--- config.mk ---
export PLATFORM = asap7
export DESIGN_NAME = cbd_byte_feeder
export DESIGN_NICKNAME = d
export VERILOG_FILES = /design/src/rtl/cbd_byte_feeder.sv
export SDC_FILE = /design/constraint.sdc
export NUM_CORES = 2
export LEC_CHECK = 0
export BUFFER_PORTS_ARGS = -buffer_cell BUFx2_ASAP7_75t_R
export CORE_UTILIZATION = 49
export CORNER = TC
export CTS_CLUSTER_SIZE = 25
export DETAILED_ROUTE_END_ITERATION = 16
export MAX_ROUTING_LAYER = M5
export PLACE_DENSITY = 0.82
export SLEW_MARGIN = 20
export SYNTH_ARGS = -nofsm -noshare
export SYNTH_HDL_FRONTEND = slang
export SYNTH_SLANG_ARGS = --single-unit
--- constraint.sdc ---
# times in ps, capacitances in fF
create_clock -name i_clk -period 3450 [get_ports i_clk]
set_input_delay 172.5 -clock i_clk [delete_from_list [all_inputs] [get_ports i_clk]]
set_output_delay 172.5 -clock i_clk [all_outputs]
set_load 0.5 [all_outputs]
--- src/rtl/cbd_byte_feeder.sv ---
// cbd_byte_feeder: buffers SHAKE256 squeeze blocks and slices them into a
// 64-bit byte stream for the CBD sampler (16 words for eta=2, 24 for eta=3).
module cbd_byte_feeder #(
    parameter int RATE_WORDS = 17,
    parameter int WORD_W     = 64
) (
    input  logic                           i_clk,
    input  logic                           i_rst,
    input  logic                           i_start,
    input  logic [1:0]                     i_eta,
    input  logic [RATE_WORDS*WORD_W-1:0]   i_block,
    input  logic                           i_block_valid,
    output logic                           o_block_ready,
    output logic [WORD_W-1:0]              o_ibytes,
    output logic                           o_ibytes_valid,
    input  logic                           i_ibytes_ready,
    output logic                           o_busy,
    output logic                           o_done
);

    localparam int         BLK_W    = RATE_WORDS * WORD_W;
    localparam logic [4:0] LAST_IDX = 5'(RATE_WORDS - 1);

    typedef enum logic [1:0] {
        IDLE,
        WAIT_BLK,
        SEND,
        DONE
    } state_t;

    state_t             r_state;
    state_t             w_nextState;
    logic [BLK_W-1:0]   r_buffer;
    logic [4:0]         r_wordIdx;
    logic [4:0]         r_sent;
    logic [4:0]         r_target;

    logic               w_accept;
    logic               w_xfer;
    logic               w_last;
    logic               w_refill;
    logic               w_load;

    // The outgoing word is always the top slice of the buffer, so the data
    // output is a pure register with no path from any input.
    assign o_ibytes = r_buffer[BLK_W-1 -: WORD_W];

    // State register.
    always_ff @(posedge i_clk or posedge i_rst) begin
        if (i_rst) begin
            r_state <= IDLE;
        end else begin
            r_state <= w_nextState;
        end
    end

    // Next-state, handshake decode and status outputs.
    always_comb begin
        w_nextState    = r_state;
        w_accept       = 1'b0;
        w_xfer         = 1'b0;
        w_last         = 1'b0;
        w_refill       = 1'b0;
        o_block_ready  = 1'b0;
        o_ibytes_valid = 1'b0;
        o_busy         = (r_state != IDLE);
        o_done         = 1'b0;
        case (r_state)
            IDLE: begin
                w_accept = i_start && ((i_eta == 2'd2) || (i_eta == 2'd3));
                if (w_accept) begin
                    w_nextState = WAIT_BLK;
                end
            end
            WAIT_BLK: begin
                o_block_ready = 1'b1;
                if (i_block_valid) begin
                    w_nextState = SEND;
                end
            end
            SEND: begin
                o_ibytes_valid = 1'b1;
                w_xfer         = i_ibytes_ready;
                w_last         = w_xfer && (r_sent == r_target - 5'd1);
                w_refill       = w_xfer && (r_wordIdx == LAST_IDX) &&
                                 (r_sent < r_target - 5'd1);
                o_block_ready  = w_refill;
                if (w_last) begin
                    w_nextState = DONE;
                end else if (w_refill && !i_block_valid) begin
                    w_nextState = WAIT_BLK;
                end
            end
            DONE: begin
                o_done      = 1'b1;
                w_nextState = IDLE;
            end
            default: begin
                w_nextState = IDLE;
            end
        endcase
        w_load = o_block_ready && i_block_valid;
    end

    // Datapath: latch the word target on start, load or shift the block
    // buffer, and count words per block and per polynomial.
    always_ff @(posedge i_clk or posedge i_rst) begin
        if (i_rst) begin
            r_buffer  <= '0;
            r_wordIdx <= 5'd0;
            r_sent    <= 5'd0;
            r_target  <= 5'd0;
        end else begin
            if (w_accept) begin
                r_target <= (i_eta == 2'd3) ? 5'd24 : 5'd16;
                r_sent   <= 5'd0;
            end else if (w_xfer) begin
                r_sent <= r_sent + 5'd1;
            end
            if (w_load) begin
                r_buffer  <= i_block;
                r_wordIdx <= 5'd0;
            end else if (w_xfer) begin
                r_buffer  <= {r_buffer[BLK_W-WORD_W-1:0], {WORD_W{1'b0}}};
                r_wordIdx <= r_wordIdx + 5'd1;
            end
        end
    end

endmodule

## Word level (Yosys, flattened, before mapping)

Cells that the tools add are included.

| word-level totals | value |
|---|---|
| input bits | 1095 |
| word-level logic and storage cells | 49 |
| output and inout port bits | 68 |
| bits in registers | 1105 |

| operators by class | value |
|---|---|
| add/sub/neg operators | 3 |
| equality and inequality tests | 10 |
| muxes and demuxes | 17 |
| order comparisons | 1 |
| reductions and logical operators | 13 |

Operator list:

| operator | count |
|---|---|
| $mux W1088 | 2 |
| $mux W5 | 4 |
| $add A5 B1 Y5 const B | 2 |
| $eq A2 B2 Y1 const B | 4 |
| $mux W2 | 4 |
| $pmux W2 S4 | 1 |
| $logic_and A1 B1 Y1 | 6 |
| $reduce_bool A2 Y1 | 3 |
| $eq A5 B5 Y1 | 1 |
| $eq A5 B5 Y1 const B | 1 |
| $lt A5 B5 Y1 | 1 |
| $sub A5 B1 Y5 const B | 1 |
| $mux W1 | 4 |
| $mux W4 | 1 |
| $ne A2 B2 Y1 const B | 2 |
| $ne A3 B3 Y1 const B | 1 |
| $reduce_and A3 Y1 | 1 |
| $eq A2 B1 Y1 const B | 1 |
| $logic_not A2 Y1 | 1 |
| $pmux W1 S2 | 1 |
| $logic_not A1 Y1 | 1 |
| $logic_or A1 B1 Y1 | 1 |

## Longest topological paths before layout

| depth | value |
|---|---|
| depth in word-level cells | 7 |
| gate-level depth with buffers | 10 |
| mapped depth without buffers | 5 |

## Least setup slack after synthesis

OpenSTA, ideal clock, no wires.

| path | value |
|---|---|
| kind | input to output |
| start point | input port i_ibytes_ready |
| end point | output port o_block_ready |
| required time | 3277.5 ps |
| setup slack | 2916.2 ps |
| cell stages on the path | 7 |
| data arrival time | 361.3 ps |
| path through | AND4x1 AND3x1 OA211x2 OR2x2 BUFx6f BUFx2 BUFx3 |

| on the way | value |
|---|---|
| word-level cells in the longest chain between the ends | 3 |

Ends and longest elaborated chain:

| element | RTL line | source |
|---|---|---|
| start, declared | 16 | `input logic i_ibytes_ready,` |
| $logic_and A1 B1 Y1 (2 in a row) | 85 | `w_refill = w_xfer && (r_wordIdx == LAST_IDX) &&` |
| $pmux W1 S2 | 68 | `case (r_state)` |
| end, declared | 13 | `output logic o_block_ready,` |

No other way between the ends.

## Worst setup path in the final report

| path | value |
|---|---|
| start point | register r_state[0] |
| end point | register r_buffer[165] |

| on the way | value |
|---|---|
| word-level cells in the longest chain between the ends | 4 |

Ends and longest elaborated chain:

| element | RTL line | source |
|---|---|---|
| start, declared | 31 | `state_t r_state;` |
| start signal, assigned | 53 | `r_state <= w_nextState;` |
| $eq A2 B2 Y1 / $eq A2 B1 Y1 (equally long branches) | 68 |  |
| $pmux W1 S2 | 68 |  |
| $logic_and A1 B1 Y1 | 102 | `w_load = o_block_ready && i_block_valid;` |
| $mux W1088 / $reduce_bool A2 Y1 (equally long branches) | -- |  |
| end signal, assigned | 121 | `r_buffer <= i_block;` |
| end signal, assigned | 124 | `r_buffer <= {r_buffer[BLK_W-WORD_W-1:0], {WORD_W{1'b0}}};` |
| end, declared | 33 | `logic [BLK_W-1:0] r_buffer;` |

Parallel ways exist; a longest one is shown, timed or not.
A chain may end at the register's enable or synchronous reset.

==> impl_metrics.xml <==
<?xml version="1.0" encoding="UTF-8"?>
<metrics>
  <group name="power">
    <metric name="power.share.combinational" unit="%">47.6</metric>
    <metric name="power.switching_fraction" unit="%">34.6</metric>
    <metric name="power.clock.fraction" unit="%">13.4</metric>
    <metric name="power.density" unit="nW/um2">2110</metric>
    <metric name="p_sw" unit="uW">731</metric>
    <metric name="reg_power_share" unit="%">39.0</metric>
    <metric name="max-vdd-ir-drop" unit="mV">0.811</metric>
    <metric name="leakagePower" unit="uW">0.602</metric>
    <metric name="p_int" unit="uW">1380</metric>
  </group>
  <group name="floorplanning">
    <metric name="i_o_pin_total" unit="">1163</metric>
    <metric name="die_h" unit="um">44.2</metric>
    <metric name="start_util" unit="%">49.4</metric>
    <metric name="core-area" unit="um2">1760</metric>
    <metric name="num_rows" unit="">155</metric>
    <metric name="die-area" unit="um2">1950</metric>
    <metric name="die_width" unit="um">44.2</metric>
  </group>
  <group name="timing">
    <metric name="timing.final.max_slew_violations" unit="">11</metric>
    <metric name="maxSlewHeadroom" unit="%">-1.31</metric>
    <metric name="max_freq" unit="MHz">1160</metric>
    <metric name="finalHoldViolations" unit="">0</metric>
    <metric name="finalClockSkew" unit="ps">19.0</metric>
    <metric name="finalHoldWorstSlack" unit="ps">59.9</metric>
    <metric name="timing.final.crit_period" unit="ps">863</metric>
    <metric name="postLayoutSetupSlackWorst" unit="ps">2587</metric>
    <metric name="min_period_over_period" unit="%">25.0</metric>
    <metric name="rsz_0062_raised_after_global_routing" unit="">no</metric>
    <metric name="tns" unit="ps">0</metric>
    <metric name="finalSetupViolations" unit="">0</metric>
    <metric name="max_slew.worst_pin.slew" unit="ps">324</metric>
  </group>
  <group name="yosys">
    <metric name="synthDominantCellAreaShare" unit="%">47.9</metric>
    <metric name="syn_area_per_cell" unit="um2">0.140</metric>
    <metric name="synthArstFlopShare" unit="%">100</metric>
    <metric name="synth.top_cells.by_count" unit="">1102 x DFFASRHQNx1_ASAP7_75t_R, 1092 x INVx1_ASAP7_75t_R, 1030 x NAND2x1_ASAP7_75t_R</metric>
    <metric name="syn-cell-area" unit="um2">871</metric>
    <metric name="synth_area_leader_cell" unit="">DFFASRHQNx1_ASAP7_75t_R</metric>
    <metric name="yosys_register_bits" unit="">1102</metric>
    <metric name="dominant_synthesized_flop_cell" unit="">DFFASRHQNx1_ASAP7_75t_R</metric>
    <metric name="synth.yosys.seq_area_share" unit="%">47.9</metric>
    <metric name="post_synth_main_area_contributors" unit="">DFFASRHQNx1_ASAP7_75t_R 48%, OA211x2_ASAP7_75t_R 14%, AO32x1_ASAP7_75t_R 14%</metric>
    <metric name="ys_warn_count" unit="">1</metric>
    <metric name="postSynthCellCount" unit="">6229</metric>
    <metric name="post-synth-top-count-cell" unit="">DFFASRHQNx1_ASAP7_75t_R</metric>
    <metric name="synthDistinctLibCells" unit="">29</metric>
  </group>
  <group name="setup_path">
    <metric name="timing_worst_setup_path_type" unit="">flip-flop to flip-flop</metric>
    <metric name="r2r_slack" unit="ps">2587</metric>
    <metric name="crit_arrival" unit="ps">957</metric>
    <metric name="r2r-start" unit="">r_state[0]$_DFFE_PP0P_</metric>
    <metric name="worstSetupStartpointType" unit="">flip-flop</metric>
    <metric name="crit_path_end_kind" unit="">flip-flop</metric>
    <metric name="worstRegToRegCells" unit="">10</metric>
    <metric name="timing.rr.end" unit="">r_buffer[165]$_DFFE_PP0P_</metric>
    <metric name="maximum_fanout_along_the_worst_path" unit="">121</metric>
    <metric name="cp_data_required_time" unit="ps">3544</metric>
  </group>
  <group name="placement">
    <metric name="place_congestion" unit="">0.700</metric>
    <metric name="placedCellCount" unit="">8179</metric>
    <metric name="dpl_worst_slack" unit="ps">2635</metric>
    <metric name="detailedPlacementHpwl" unit="mm">19.8</metric>
    <metric name="io_buffer_count" unit="">1162</metric>
  </group>
  <group name="routing">
    <metric name="viasPerCell" unit="">8.66</metric>
    <metric name="remaining_drc_errors" unit="">0</metric>
    <metric name="m3RoutedLength" unit="mm">13.3</metric>
    <metric name="drt_first_pass_iters" unit="">10</metric>
    <metric name="m2_length" unit="mm">6.89</metric>
    <metric name="detail_route.wirelength" unit="mm">27.8</metric>
    <metric name="detail_route.wl_per_cell" unit="um">3.34</metric>
    <metric name="via_count" unit="">72100</metric>
    <metric name="initialDrtViolationCount" unit="">3830</metric>
    <metric name="m4RoutedLength" unit="mm">6.08</metric>
    <metric name="antenna_violating_nets_post_route" unit="">0</metric>
  </group>
  <group name="min_path">
    <metric name="timing.hold.worst.class" unit="">flip-flop to flip-flop</metric>
    <metric name="min-delay-start" unit="">r_target[4]$_DFFE_PP0P_</metric>
    <metric name="hold-path-endpoint" unit="">r_target[4]$_DFFE_PP0P_</metric>
    <metric name="worstHoldPathCells" unit="">1</metric>
  </group>
  <group name="cts">
    <metric name="cts_tree" unit="">built</metric>
    <metric name="holdBufCountCts" unit="">0</metric>
    <metric name="clock_tree.htree_level_count" unit="">2</metric>
    <metric name="cts.repair_timing.setup_buffer_count" unit="">0</metric>
    <metric name="worstSkewPairLatency" unit="ps">121</metric>
    <metric name="register_clock_pin_slew_on_the_reported_worst_setup_and_hold_paths" unit="ps">19</metric>
    <metric name="cts-root-to-sink-buffers" unit="">3</metric>
    <metric name="root_buffer" unit="">BUFx8_ASAP7_75t_R</metric>
    <metric name="cts_made_buffers" unit="">59</metric>
    <metric name="cts.sink_count" unit="">1102</metric>
    <metric name="ctsResizeCount" unit="">0</metric>
  </group>
  <group name="layout">
    <metric name="instances_no_fill" unit="">8321</metric>
    <metric name="finalNetCount" unit="">8978</metric>
    <metric name="num_antenna_cells" unit="">0</metric>
    <metric name="fraction_of_final_layout_cells_sized_beyond_drive_strength_1" unit="%">30.6</metric>
    <metric name="area_growth" unit="%">15.1</metric>
    <metric name="post-route-util" unit="%">56.9</metric>
  </group>
  <group name="status">
    <metric name="run_status" unit="">finished, violations left</metric>
    <metric name="violations_in_the_final_reports" unit="">slew limit</metric>
  </group>
  <group name="grt">
    <metric name="global_route_wire_length_before_repair" unit="mm">39.1</metric>
    <metric name="grt_remaining_overflow" unit="">0</metric>
    <metric name="track_usage" unit="%">21.1</metric>
    <metric name="grt_max_degree" unit="">233</metric>
    <metric name="number_of_global_route_vias_before_repair" unit="">62300</metric>
  </group>
  <group name="job">
    <metric name="timing.max_cap.violations" unit="">0</metric>
  </group>
</metrics>
[sequential cells by signal (all words and copies together) (netlist names)]
| register | cells |
|---|---|
| r_buffer | 1088 |
| r_target | 2 |
| r_state | 2 |
| r_sent | 5 |
| r_wordIdx | 5 |
[routing by layer]
layer	share of wire (%)	global-route usage [%]	vias up
M1	-	-	24400
M2	25	34.2	38000
M3	48	31.7	8763
M4	22	9.13	967
M5	5.5	5.12	0
M6	0	-	0
M7	0	-	-
[critical path, cell delays in order (launching register included)]
cell and delay (ps):
DFFASRHQNx1_ASAP7_75t_R 103, INVx1_ASAP7_75t_R 29, OR3x4_ASAP7_75t_R 99, BUFx3_ASAP7_75t_R 83, BUFx10_ASAP7_75t_R 57, BUFx24_ASAP7_75t_R 33, BUFx24_ASAP7_75t_R 64, BUFx6f_ASAP7_75t_R 95
NAND2x1_ASAP7_75t_R 33, OA211x2_ASAP7_75t_R 31, AO32x1_ASAP7_75t_R 28
[power by group through the flow]
stage | Clock [uW] | Sequential (uW) | Combinational, uW
after floorplan | 0 | 832 | 870
after global placement | 0 | 828 | 962
after detailed placement | 0 | 831 | 976
after CTS | 283 | 822 | 982
after global routing | 293 | 832 | 1050
final | 284 | 823 | 1010
[worst max path at each step]
stage | start | to | slack, ps | cells after the start
after detailed placement | i_ibytes_ready | r_buffer[398]$_DFFE_PP0P_ | 2635 | 9
final | r_state[0]$_DFFE_PP0P_ | r_buffer[165]$_DFFE_PP0P_ | 2587 | 10
after CTS | r_state[0]$_DFFE_PP0P_ | r_buffer[398]$_DFFE_PP0P_ | 2699 | 8
after floorplan | i_rst | r_buffer[0]$_DFFE_PP0P_ | 179 | 1
after global placement | i_ibytes_ready | r_buffer[378]$_DFFE_PP0P_ | 2643 | 9
after global routing | r_state[0]$_DFFE_PP0P_ | r_buffer[366]$_DFFE_PP0P_ | 2583 | 11
[logic make-up after synthesis]
kind of cell    share of synthesized area [%]
compound gates                           28.2
buf+inv                                  12.3
simple gates                             11.3
flops                                    47.9
xor+xnor                                0.147
fa+ha+maj                              0.0151
other cells                           0.00502
[area by class of cell]
type / instances / area [um2]
Fill cell: 8397 / 760
Sequential cell: 1102 / 418
Multi-Input combinational cell: 3262 / 346
Timing Repair Buffer: 1263 / 106
Tie cell: 1102 / 48.2
Inverter: 1093 / 47.9
Clock buffer: 91 / 23.3
Tap cell: 388 / 11.3
Clock inverter: 20 / 2.64
[stage by stage]
| stage | cell area, um2 | total power [uW] |
|---|---|---|
| after floorplan | 920 | 1700 |
| after global placement | 965 | 1790 |
| after detailed placement | 965 | 1810 |
| after CTS | 991 | 2090 |
| after global routing | 1000 | 2170 |
| final | 1000 | 2110 |
[layout by cell type, fill, tap and decap left out, types with 2 or more instances in the layout]
| cell | count |
|---|---|
| AND3x1_ASAP7_75t_R | 71 |
| XNOR2x2_ASAP7_75t_R | 4 |
| BUFx8_ASAP7_75t_R | 19 |
| INVx1_ASAP7_75t_R | 1091 |
| BUFx24_ASAP7_75t_R | 20 |
| INVx8_ASAP7_75t_R | 2 |
| OR3x1_ASAP7_75t_R | 5 |
| INVx4_ASAP7_75t_R | 5 |
| AND2x2_ASAP7_75t_R | 7 |
| OA211x2_ASAP7_75t_R | 1026 |
| BUFx3_ASAP7_75t_R | 41 |
| AO32x1_ASAP7_75t_R | 1025 |
| BUFx2_ASAP7_75t_R | 1170 |
| AND4x1_ASAP7_75t_R | 2 |
| BUFx10_ASAP7_75t_R | 21 |
| AO21x1_ASAP7_75t_R | 65 |
| NOR2x1_ASAP7_75t_R | 3 |
| OA21x2_ASAP7_75t_R | 3 |
| INVx5_ASAP7_75t_R | 2 |
| INVx3_ASAP7_75t_R | 8 |
| NAND2x1_ASAP7_75t_R | 1029 |
| INVx6_ASAP7_75t_R | 2 |
| TIEHIx1_ASAP7_75t_R | 1102 |
| BUFx16f_ASAP7_75t_R | 65 |
| DFFASRHQNx1_ASAP7_75t_R | 1102 |
| NAND3x1_ASAP7_75t_R | 2 |
| OAI21x1_ASAP7_75t_R | 6 |
| BUFx6f_ASAP7_75t_R | 17 |
| XOR2x2_ASAP7_75t_R | 4 |
No activity file was read; power rests on OpenSTA's default activity.
